File: config.mk
export PLATFORM = asap7
export DESIGN_NAME = sevenseg4_scan
export DESIGN_NICKNAME = d
export VERILOG_FILES = /design/src/rtl/sevenseg_pkg.sv /design/src/rtl/sevenseg_decode.sv /design/src/rtl/sevenseg4_scan.sv
export SDC_FILE = /design/constraint.sdc
export NUM_CORES = 1
export LEC_CHECK = 0
export BUFFER_PORTS_ARGS = -buffer_cell BUFx3_ASAP7_75t_R
export CAP_MARGIN = 0
export CORE_MARGIN = 1
export CORE_UTILIZATION = 55
export CORNER = TC
export CTS_BUF_LIST = BUFx16f_ASAP7_75t_R
export DETAILED_ROUTE_END_ITERATION = 10
export PLACE_DENSITY = 0.83
export SLEW_MARGIN = 20
export SYNTH_ARGS = -nofsm -noshare
export SYNTH_HDL_FRONTEND = slang
export SYNTH_SLANG_ARGS = --single-unit
File: constraint.sdc
# times in ps, capacitances in fF
create_clock -name clk -period 510 [get_ports clk]
set_input_delay 51 -clock clk [delete_from_list [all_inputs] [get_ports clk]]
set_output_delay 51 -clock clk [all_outputs]
set_load 1 [all_outputs]
File: src/rtl/sevenseg_pkg.sv
// rtl/sevenseg_pkg.sv - seven-segment glyph and code constants
package sevenseg_pkg;

    // Segment order {g,f,e,d,c,b,a}, active-low.
    localparam logic [6:0] SEG_BLANK  = 7'h7F;
    localparam logic [6:0] SEG_DASH   = 7'h3F;
    localparam logic [3:0] CODE_BLANK = 4'hF;

    localparam logic [6:0] SEG_0 = 7'h40;
    localparam logic [6:0] SEG_1 = 7'h79;
    localparam logic [6:0] SEG_2 = 7'h24;
    localparam logic [6:0] SEG_3 = 7'h30;
    localparam logic [6:0] SEG_4 = 7'h19;
    localparam logic [6:0] SEG_5 = 7'h12;
    localparam logic [6:0] SEG_6 = 7'h02;
    localparam logic [6:0] SEG_7 = 7'h78;
    localparam logic [6:0] SEG_8 = 7'h00;
    localparam logic [6:0] SEG_9 = 7'h10;

endpackage

File: src/rtl/sevenseg_decode.sv
// rtl/sevenseg_decode.sv - 4-bit digit code to active-low seven-segment pattern
module sevenseg_decode
    import sevenseg_pkg::*;
(
    input  logic [3:0] code,
    output logic [6:0] seg
);

    always_comb begin
        seg = SEG_DASH;
        case (code)
            4'd0:       seg = SEG_0;
            4'd1:       seg = SEG_1;
            4'd2:       seg = SEG_2;
            4'd3:       seg = SEG_3;
            4'd4:       seg = SEG_4;
            4'd5:       seg = SEG_5;
            4'd6:       seg = SEG_6;
            4'd7:       seg = SEG_7;
            4'd8:       seg = SEG_8;
            4'd9:       seg = SEG_9;
            CODE_BLANK: seg = SEG_BLANK;
            default:    seg = SEG_DASH;
        endcase
    end

endmodule

File: src/rtl/sevenseg4_scan.sv
// rtl/sevenseg4_scan.sv - 4-digit multiplexed display scanner with frame-aligned updates
module sevenseg4_scan
    import sevenseg_pkg::*;
#(
    parameter int DIV   = 1000,
    parameter int BLANK = 8
) (
    input  logic       clk,
    input  logic       rst,
    input  logic [3:0] A,
    input  logic [3:0] B,
    input  logic [3:0] C,
    input  logic [3:0] D,
    input  logic       update,
    input  logic       lzb_en,
    input  logic [3:0] dp,
    output logic [6:0] seg,
    output logic       dp_n,
    output logic [3:0] an,
    output logic       frame
);

    localparam logic [15:0] PC_LAST  = 16'(DIV - 1);
    localparam logic [15:0] PC_BLANK = 16'(BLANK);

    logic [15:0] pc;
    logic [1:0]  idx;
    logic [15:0] stage;
    logic [15:0] shadow;
    logic        pend;
    logic        frame_d;

    logic        tick;
    logic        boundary;
    logic        dead;
    logic [3:0]  cur_code;
    logic [6:0]  cur_seg;
    logic [3:0]  lz_blank;

    assign tick     = (pc == PC_LAST);
    assign boundary = tick && (idx == 2'd3);
    assign dead     = (pc < PC_BLANK);
    assign cur_code = shadow[{idx, 2'b00} +: 4];

    // A zero digit is blanked only while everything to its left is zero or already blank.
    function automatic logic zero_or_blank(input logic [3:0] code);
        return (code == 4'd0) || (code == CODE_BLANK);
    endfunction

    always_comb begin
        lz_blank    = 4'b0000;
        lz_blank[3] = (shadow[15:12] == 4'd0);
        lz_blank[2] = (shadow[11:8] == 4'd0) && zero_or_blank(shadow[15:12]);
        lz_blank[1] = (shadow[7:4] == 4'd0) && zero_or_blank(shadow[11:8])
                      && zero_or_blank(shadow[15:12]);
    end

    sevenseg_decode u_decode (
        .code (cur_code),
        .seg  (cur_seg)
    );

    always_ff @(posedge clk) begin
        if (rst) begin
            pc      <= '0;
            idx     <= '0;
            stage   <= {4{CODE_BLANK}};
            shadow  <= {4{CODE_BLANK}};
            pend    <= 1'b0;
            frame_d <= 1'b0;
            frame   <= 1'b0;
            an      <= 4'hF;
            seg     <= SEG_BLANK;
            dp_n    <= 1'b1;
        end else begin
            pc <= tick ? '0 : pc + 16'd1;
            if (tick) begin
                idx <= idx + 2'd1;
            end

            if (update) begin
                stage <= {D, C, B, A};
                pend  <= 1'b1;
            end
            if (boundary) begin
                if (update) begin
                    shadow <= {D, C, B, A};
                    pend   <= 1'b0;
                end else if (pend) begin
                    shadow <= stage;
                    pend   <= 1'b0;
                end
            end

            // Two-stage so the pulse lands on the first slot-0 dead-time output cycle.
            frame_d <= boundary;
            frame   <= frame_d;

            an   <= dead ? 4'hF : ~(4'b0001 << idx);
            seg  <= (lzb_en && lz_blank[idx]) ? SEG_BLANK : cur_seg;
            dp_n <= dead ? 1'b1 : ~dp[idx];
        end
    end

endmodule

; Word-level counts from Yosys, hierarchy flattened
; Memories as Yosys holds them, arrays and structs flattened. A register that Yosys moved wholly into a read port is not among the register bits.
; Cells that the tools add are included.
[word_totals]
register_bits = 58
output_inout_bits = 13
n_memories = 1
word_cells = 47
inputBits = 24
romBits = 112
[mem_list]
columns = memory, words, width, rd, rd_clocked_by_memory_dff, wr, line_no
row1 = (no name shown), 16, 7, 1, 1, 0, sevenseg_decode.sv:11  ; case (code)
[op_classes]
add_sub_neg = 2
shifts = 2
n_bitwise = 2
n_lt_le_gt_ge = 2
n_reduce_logical = 15
muxes = 10
n_eq_ne = 4
[ops]
columns = cell, n
row1 = 2-to-1 mux 16 bit, 2
row2 = "adder 16 x 1 -> 16 bit, second input constant", 1
row3 = "== test 16 x 10 -> 1 bit, second input constant", 1
row4 = "less-than comparator 16 x 4 -> 1 bit, second input constant", 1
row5 = variable part select 16 x 5 -> 4 bit, 1
row6 = logical NOT 4 bit, 3
row7 = "== test 4 bit, second input constant", 2
row8 = 2-to-1 mux 1 bit, 6
row9 = OR reduction 2 bit, 3
row10 = logical AND 1 bit, 5
row11 = binary-select mux 1 bit (select 2 bit), 2
row12 = NOT 4 bit, 1
row13 = "left shift 1 x 2 -> 4 bit, first input constant", 1
row14 = "less-than comparator 2 x 3 -> 1 bit, second input constant", 1
row15 = "adder 2 x 1 -> 2 bit, second input constant", 1
row16 = "== test 2 bit, second input constant", 1
row17 = logical OR 1 bit, 2
row18 = AND reduction 2 bit, 1
row19 = nonzero test 2 bit, 1
row20 = NOT 1 bit, 1

; Longest topological paths before layout
; Gate-level depths: netlist of the first run.
[logic_depth]
word_depth = 8
depth_mapped = 7
mapped_depth_nobuf = 5

; Cells and area by module
; From an unflattened synthesis of the first run, not the netlist that was laid out.
[hier_totals]
cells_unflattened = 358
area_unflattened_um2 = 47.633
[modules_own_cells]
columns = mod, area_per_inst_um2, seq_area_each_um2, cells_each, instances
row1 = sevenseg4_scan, 45.431, 18.954, 333, 1
row2 = sevenseg_decode, 2.202, 0.000, 25, 1

; Worst setup path after synthesis of the first run
; No wires, ideal clock.
[synth_path]
kind = register to register
from = register pc[3]
to = register pc[15]
n_path_buf = 1
path_slack_ps = 210.0
t_required_ps = 492.7
setup_time_ps = 17.3
arrival_time_ps = 282.7
period_less_slack_ps = 300.0
stages_incl_launch_ff = 7
cell_sequence = DFFHQNx1 OR5x1 BUFx2 OR4x1 OR4x1 XOR2x2 AND2x2
[synth_between]
elab_chain_cells = 2
elab_cells_between_ends = 3
cone_classes = add/sub (1) / eq/ne (1) / reduce/logical (1)
[synth_lines]
columns = element, line_no
row1 = start: declaration, sevenseg4_scan.sv:26  ; logic [15:0] pc;
row2 = start signal: assignment, sevenseg4_scan.sv:76  ; pc <= tick ? '0 : pc + 16'd1;
row3 = branches (longest 2 deep; another with adder 16 x 1 -> 16 bit), -
; Several ways; the timed one is not identified.
; A chain may end at the register's enable or synchronous reset.

; Worst setup path in the final report of the first run
[layout_path]
from = register idx[0]
to = register seg[3]
[layout_between]
elab_chain_cells = 4
elab_cells_between_ends = 5
cone_classes = shift (1) / mux (2) / reduce/logical (2)
[layout_lines]
columns = element, line_no
row1 = start: declaration, sevenseg4_scan.sv:27  ; logic [1:0] idx;
row2 = start signal: assignment, sevenseg4_scan.sv:78  ; idx <= idx + 2'd1;
row3 = binary-select mux 1 bit (select 2 bit), sevenseg4_scan.sv:100  ; seg <= (lzb_en && lz_blank[idx]) ? SEG_BLANK : cur_seg;
row4 = 2-to-1 mux 1 bit (not written as such), sevenseg4_scan.sv:100
row5 = logical AND 1 bit, sevenseg4_scan.sv:100
row6 = OR reduction 2 bit (no source line), -
row7 = end: declaration, sevenseg4_scan.sv:17  ; output logic [6:0] seg,
; Parallel ways exist; a longest one is shown, timed or not. The select of a mux whose other input is x is not followed.

==> metrics.cfg, run 1 <==
[critical_path]
cp.required_ps=549
reg2reg_slack_ps=160
critical-path-slowest-cell=DFFHQNx1
ff2ff_path_depth=5
cp_max_fo=21
end_kind=flip-flop
crit_chain=INVx3, AOI211x1, OR4x1, AO22x1, OR5x1
reg2reg_from=idx[0]
cp.arrival_ps=389
critPathLaunchType=flip-flop
startpoint=idx[0]
crit_type=flip-flop to flip-flop
crit_buf_inv=1
critical-path-top-delay-family=flip-flops
timing.rr.end=seg[3]
max_stage_delay_ps=112

[logic_synthesis]
yosys_warnings=1
synth_commonest_cells=DFFHQNx1 (65), INVx1 (38), NAND2x1 (32)
ys.flop_type=DFFHQNx1
ys_seq_elements=65
yosys.area.top_type=DFFHQNx1
yosysSeqAreaShare_pct=42.4
syn_avg_cell_area_um2=0.130
synth_cell_types=30
syn_area_um2=44.7
yosysMostFrequentCell=DFFHQNx1
yosys-top-cells-area=DFFHQNx1 (42%), NAND2x1 (6.3%), OR3x1 (5.3%), OA21x2 (4.6%), AO21x1 (4.5%)
synth_fp_nets=367
synth_top_area_share_pct=42.4
async_flop_share_pct=0
synth_cells=343

[clocking]
clk_pin_slew_ps=11
cts_setup_buffers=0
hold_buffers=0
htreeDepth=3
clkSinkCount=65
clk_path_buf_depth=2
cts_root_buffer=BUFx16f
insertion_delay_ps=48
cts_tree=built
cts_buffers=9
cts_resized=0

[status]
status=finished clean

[floorplan]
initial_utilization_pct=56.0
rows=33
die_w_um=11.0
die_y_um=11.0
core_um2=79.9
io_pins=37
dieArea_um2=121

[worst_hold_path]
hold_path_end=stage[3]
whs_path_depth=3
hold_path.startpoint=A[3]
hold_path_class=input port to flip-flop

[detailed_routing]
drt.antenna.violating_nets=0
first_iter_violations=70
first_pass_iters=4
avgRoutedWirePerCell_um=1.55
num_vias=2877
drt_drc_violations_left=0
viasPerCell=6.49
finalWirelength_um=687

[placement]
place_congestion=0.566
placed_area_um2=48.5
dp_hpwl_um=501
placement.io_buffers=36

[cells_and_area]
fin_nets=396
drive_gt1_share_pct=35.5
design_area_um2=52.4
syn_to_final_growth_pct=17.3
final_core_util_pct=65.6
antenna_cells=0

[pwr]
power.density_mw_per_mm2=7590
leakage_nw=52.2
ir_worst_vdd_mv=2.71

[flow_run]
max_cap_violations=0

[sta]
tightest_slew_ps=170
final.min_clock_period_ps=350
maxSlewViolCount=0
rsz0062_at_grt=false
fmax_ghz=2.86
relSlewSlack_pct=46.9
finalHoldViolations=0
finalCritPeriodShare_pct=68.6
clock_skew_ps=4.12
setup_viol=0
tns_ps=0

[global_routing]
overflow=0
first_global_vias=2783
grt_pass1_wl_um=1170
grt_max_degree=45
track_usage_pct=7.27

cells by family after synthesis:
| logic type | count (synthesis) | share of synthesized area, % |
|---|---|---|
| AO/OA/AOI/OAI | 71 | 19.3 |
| XOR/XNOR | 6 | 2.15 |
| buffers and inverters | 60 | 7.50 |
| flip-flops | 65 | 42.4 |
| AND/OR/NAND/NOR | 141 | 28.6 |
power breakdown:
group / total [mW] / switching (mW) / internal (mW) / leakage (nW)
clock network: 0.224 / 0.0729 / 0.151 / 6.06
logic: 0.0164 / 0.00730 / 0.00905 / 32.1
registers: 0.157 / 0.00169 / 0.155 / 14.1
total: 0.398 / 0.0819 / 0.316 / 52.2
cell type report:
class	count	area [um^2]
multi-input cells	218	22.4
well taps	66	1.92
clock inverters	5	0.394
clock buffers	11	3.53
fillers	382	27.5
flip-flops and latches	65	19.0
inverters	40	1.79
repair buffers	38	3.44
layout by cell type (no fill, tap or decap), types with 3 or more instances in the layout:
master / count
DFFHQNx1: 65
INVx1: 38
BUFx3: 36
NAND2x1: 32
OR3x1: 27
AO21x1: 23
OR2x2: 22
OA21x2: 20
AND3x1: 16
AND2x2: 13
BUFx16f: 11
OR4x1: 10
NOR2x1: 9
AO211x2: 8
OA211x2: 8
AND4x1: 5
AOI211x1: 5
XOR2x2: 4
OR5x1: 3
AND5x1: 3
INVx2: 3
worst register-to-register path, stage delays in order (launching register included):
cell and delay (ps):
DFFHQNx1 112, INVx3 55, AOI211x1 41, OR4x1 56
AO22x1 31, OR5x1 47
worst max-delay path by stage:
stage,endpoint,slack [ps],depth (start not counted)
floorplan,pc[15],210,6
global placement,seg[3],174,5
detailed placement,seg[3],167,5
CTS,seg[3],163,5
global route,seg[3],146,5
finish,seg[3],160,5
metal layers:
layer  track usage, %  wire (um)  share of wire, %
M2               16.3        288                42
M3               13.6        324                47
M7                  0          0                 0
M5               3.16         18               2.6
M6                  0          0                 0
M4               2.61         56               8.2
metrics by stage:
stage / hold slack, ps / cells / power, mW / setup slack [ps]
after floorplan: 48.8 / 343 / 0.172 / 210
final: 49.1 / 443 / 0.398 / 160
after global placement: 49.5 / 425 / 0.176 / 174
after detailed placement: 49.5 / 427 / 0.177 / 167
after global routing: 47.9 / 443 / 0.404 / 146
after CTS: 48.5 / 443 / 0.399 / 163
registers in the layout, indices dropped and copies added (netlist names):
name     count
frame_d      1
shadow      16
frame        1
pc          16
pend         1
an           4
dp_n         1
idx          2
stage       16
seg          7
Power figures use the tool's default switching activity.
==> run 2: changes to the inputs <==
--- a/config.mk
+++ b/config.mk
@@ -8,11 +8,11 @@
 export BUFFER_PORTS_ARGS = -buffer_cell BUFx3_ASAP7_75t_R
 export CAP_MARGIN = 0
 export CORE_MARGIN = 1
-export CORE_UTILIZATION = 55
+export CORE_UTILIZATION = 53
 export CORNER = TC
 export CTS_BUF_LIST = BUFx16f_ASAP7_75t_R
 export DETAILED_ROUTE_END_ITERATION = 10
-export PLACE_DENSITY = 0.83
+export PLACE_DENSITY = 0.84
 export SLEW_MARGIN = 20
 export SYNTH_ARGS = -nofsm -noshare
 export SYNTH_HDL_FRONTEND = slang
==> constraint.sdc (replaced) <==
# times in ps, capacitances in fF
create_clock -name clk -period 310 [get_ports clk]
set_input_delay 31 -clock clk [delete_from_list [all_inputs] [get_ports clk]]
set_output_delay 31 -clock clk [all_outputs]
set_load 1 [all_outputs]
==> run 2 against run 1 <==
Setup slack got worse by 140 ps. Non-clock buffer count rose by 11. Clock skew rose by 0.21 ps. Core utilization fell by 0.68 points. Register-to-register slack got worse by 140 ps. Total power rose by 52%. First-iteration DRC count fell by 4.3%. Sequential share of layout area fell by 0.27 points. Critical path depth did not move. Design area rose by 0.75%. Critical endpoint is now pc[5].
==> metrics.cfg, run 2 (synthesis gave the netlist of run 1 again) <==
[detailed_routing]
viasPerCell=6.42
finalWirelength_um=704
avgRoutedWirePerCell_um=1.55
routed-wl-m4_um=71
first_iter_violations=67
wl_m3_um=324
num_vias=2916
m2_length_um=289
first_pass_iters=4
drt.antenna.violating_nets=0
drt_drc_violations_left=0

[sta]
tightest_slew_ps=120
finalCritPeriodShare_pct=92.4
final.min_clock_period_ps=286
finalHoldViolations=0
tns_ps=0
relSlewSlack_pct=62.4
clock_skew_ps=4.33
fmax_ghz=3.49
setup_viol=0
maxSlewViolCount=0
rsz0062_at_grt=false

[cells_and_area]
antenna_cells=0
final_common_cell=DFFHQNx1
drive_gt1_share_pct=37.1
syn_to_final_growth_pct=18.2
layout_common_cells=DFFHQNx1 (65), BUFx3 (47), INVx1 (39), NAND2x1 (32), OR3x1 (27)
fin_nets=407
largestRegisters=pc x16, shadow x16, stage x16

[pwr]
design_power_total_uw=605
ir_worst_vdd_mv=4.13
power.density_mw_per_mm2=11500
leakage_nw=53.6

[floorplan]
dieArea_um2=125
initial_utilization_pct=55.0
die_w_um=11.2
io_pins=37
core_um2=81.3
die_y_um=11.2
rows=33

[clocking]
cts_root_buffer=BUFx16f
clkSinkCount=65
htreeDepth=3
clk_pin_slew_ps=10
cts_resized=0
cts_tree=built
hold_buffers=0
clk_path_buf_depth=2
insertion_delay_ps=47
cts_buffers=9
cts_setup_buffers=0

[critical_path]
max_stage_delay_ps=61
ff2ff_path_depth=5
crit_chain=AND4x1, AND5x1, AND4x1, NOR2x1, AND2x2
cp.required_ps=350
critical-path-slowest-cell=DFFHQNx1
crit_type=flip-flop to flip-flop
crit_top_cell=AND4x1
timing.rr.end=pc[5]
critPathLaunchType=flip-flop
cp.arrival_ps=326
end_kind=flip-flop
reg2reg_slack_ps=24
cp_max_fo=13
startpoint=pc[3]
reg2reg_from=pc[3]
endpoint=pc[5]

[global_routing]
track_usage_pct=7.29
overflow=0
grt_max_degree=45
grt_pass1_wl_um=1180
first_global_vias=2710

[worst_hold_path]
hold_path_class=input port to flip-flop

[placement]
placement.io_buffers=36
place_congestion=0.568
dp_hpwl_um=509

[flow_run]
max_cap_violations=0

[status]
status=finished clean

==> run 2: worst max-delay path, delay by kind of cell (launching register included) <==
family        cells  cell delay [ps]
simple gates      5              217
flops             1               61
==> run 2: area by class of cell <==
| cell class | count | area [um^2] |
|---|---|---|
| repair buffers | 49 | 4.40 |
| flip-flops and latches | 65 | 19.0 |
| multi-input cells | 218 | 22.4 |
| clock buffers | 9 | 2.89 |
| well taps | 66 | 1.92 |
| inverters | 40 | 1.79 |
| fillers | 384 | 28.5 |
| clock inverters | 7 | 0.467 |
==> run 2: per-layer routing <==
| metal | track usage (%) | part of all wire [%] | up-vias |
|---|---|---|---|
| M7 | 0 | 0 | - |
| M6 | 0 | 0 | 0 |
| M5 | 2.60 | 2.7 | 0 |
| M4 | 3.54 | 10 | 18 |
| M3 | 13.0 | 46 | 126 |
| M2 | 16.7 | 41 | 1533 |
| M1 | - | - | 1239 |
==> run 2: power breakdown <==
group	total, mW	leakage [nW]	switching [mW]	internal (mW)
sequential	0.258	14.1	0.00247	0.256
combinational	0.0271	34.4	0.0123	0.0148
clock	0.320	5.06	0.114	0.206
==> run 2: worst min-delay path by stage <==
stage / startpoint / end / cells past startpoint
5_1_grt: C[1] / stage[9] / 3
3_5_place_dp: frame_d / frame / 1
4_1_cts: C[2] / stage[10] / 3
6_report: C[1] / stage[9] / 3
3_3_place_gp: frame_d / frame / 1
2_1_floorplan: frame_d / frame / 1
==> run 2: stage by stage <==
stage               setup WS, ps  hold slack, ps  area (um^2)  cells  utilization [%]
finish                      23.6            28.3         52.8    454             64.9
global route                17.5            28.4         52.8    454             64.9
CTS                         24.3            28.8         52.8    454             64.9
detailed placement          26.9            49.2         49.5    438             60.8
global placement            28.2            49.1         49.5    438             60.8
floorplan                   10.0            48.8         44.7    343                -
==> run 3: changes to the inputs <==
--- a/config.mk
+++ b/config.mk
@@ -8,11 +8,11 @@
 export BUFFER_PORTS_ARGS = -buffer_cell BUFx3_ASAP7_75t_R
 export CAP_MARGIN = 0
 export CORE_MARGIN = 1
-export CORE_UTILIZATION = 53
+export CORE_UTILIZATION = 28
 export CORNER = TC
 export CTS_BUF_LIST = BUFx16f_ASAP7_75t_R
 export DETAILED_ROUTE_END_ITERATION = 10
-export PLACE_DENSITY = 0.84
+export PLACE_DENSITY = 0.54
 export SLEW_MARGIN = 20
 export SYNTH_ARGS = -nofsm -noshare
 export SYNTH_HDL_FRONTEND = slang
==> run 3 against run 2 <==
Design area rose by 2.2%. Register-to-register slack about the same. Total power grew 4.7%. Setup slack better by 1.2 ps. Clock power grew 8.7%. Sequential cell count is the same. Clock skew increased by 2.1 ps. Non-clock buffer count rose by 1. Via count fell by 3.5%. Highest routed layer unchanged. Sequential power hardly changed.
==> metrics.cfg, run 3 (synthesis gave the netlist of run 1 again) <==
[global_routing]
track_usage_pct=4.59
first_global_vias=2701
grt_max_degree=33
overflow=0
grt_pass1_wl_um=1240

[sta]
holdWs_ps=12.5
tightest_slew_ps=149
relSlewSlack_pct=53.4
setup_viol=0
finalHoldViolations=0
tns_ps=0
fin_ws_ps=24.8
maxSlewViolCount=0
rsz0062_at_grt=false
fmax_ghz=3.51
final.min_clock_period_ps=285
finalCritPeriodShare_pct=92.0
clock_skew_ps=6.42

[placement]
dp_worst_setup_slack_ps=24.9
placement.io_buffers=36
dp_hpwl_um=549
place_congestion=0.508
placed_area_um2=50.3
dp.cells=465

[detailed_routing]
finalWirelength_um=743
avgRoutedWirePerCell_um=1.54
routed-wl-m4_um=59
num_vias=2815
wl_m3_um=291
drt.antenna.violating_nets=0
first_pass_iters=2
first_iter_violations=81
m2_length_um=365
drt_drc_violations_left=0
viasPerCell=5.85

[cells_and_area]
final_common_cell=DFFHQNx1
n_fill_cell=727
final_core_util_pct=34.5
fin_nets=408
final_cells=481
layout_common_cells=DFFHQNx1 (65), BUFx3 (48), INVx1 (38), NAND2x1 (32), OR3x1 (27)
syn_to_final_growth_pct=20.8
largestRegisters=pc x16, shadow x16, stage x16
antenna_cells=0
design_area_um2=54.0
drive_gt1_share_pct=37.5

[flow_run]
max_cap_violations=0

[clocking]
clk_pin_slew_ps=10
insertion_delay_ps=50
hold_buffers=0
clkSinkCount=65
htreeDepth=3
cts_setup_buffers=0
cts_tree=built
cts_resized=0
cts_root_buffer=BUFx16f
cts_buffers=9
clk_path_buf_depth=2

[status]
status=finished clean

[pwr]
p_int_uw=499
combPwrFrac_pct=4.3
p_seq_share_pct=40.8
p_clk_share_pct=55.0
switching_share_pct=21.3
design_power_total_uw=634
ir_worst_vdd_mv=3.17
leakage_nw=54.2
power.density_mw_per_mm2=11700
switchingPower_uw=135

[floorplan]
rows=46
die_y_um=14.6
die_w_um=14.6
initial_utilization_pct=28.6
io_pins=37
dieArea_um2=214
core_um2=156

[critical_path]
startpoint=idx[0]
timing.rr.end=seg[3]
cp_max_fo=15
endpoint=seg[3]
critPathLaunchType=flip-flop
end_kind=flip-flop
cp.arrival_ps=324
reg2reg_slack_ps=25
reg2reg_from=idx[0]
crit_type=flip-flop to flip-flop
cp.required_ps=349
ff2ff_path_depth=6

[worst_hold_path]
hold_path.startpoint=rst
hold_path_class=input port to flip-flop

-- run 3: worst min-delay path by stage --
stage / cells past startpoint / endpoint / slack (ps)
2_1_floorplan: 1 / frame / 49
3_3_place_gp: 1 / frame / 50
3_5_place_dp: 1 / frame / 50
4_1_cts: 2 / frame / 12
5_1_grt: 2 / frame / 13
6_report: 2 / frame / 12
-- run 3: worst max-delay path: stages, from the launching register on --
cell and delay [ps]:
DFFHQNx1 56, BUFx6f 30, INVx3 23, AOI211x1 31, OR4x1 55, AO22x1 32
OR5x1 46
-- run 3: power by group through the flow --
stage	Combinational (mW)	Clock, mW	Sequential (mW)
floorplan	0.0190	0	0.264
detailed placement	0.0274	0	0.264
global route	0.0288	0.364	0.258
CTS	0.0274	0.353	0.258
global placement	0.0273	0	0.264
finish	0.0270	0.348	0.258
-- run 3: cell type report --
| type | count | area (um^2) | area share (%) |
|---|---|---|---|
| inverters | 40 | 1.79 | 3.32 |
| flip-flops and latches | 65 | 19.0 | 35.1 |
| well taps | 92 | 2.68 | 4.97 |
| repair buffers | 50 | 4.49 | 8.32 |
| clock inverters | 6 | 0.467 | 0.864 |
| multi-input cells | 218 | 22.4 | 41.5 |
| clock buffers | 10 | 3.21 | 5.94 |
-- run 3: routing by layer --
layer  vias to the layer above  part of all wire (%)  track usage, %
M7                           -                     0               0
M6                           0                     0               0
M5                           0                   3.6            2.19
M4                          19                   7.9            2.08
M3                         105                    39            7.15
M2                        1450                    49            11.5
M1                        1241                     -               -
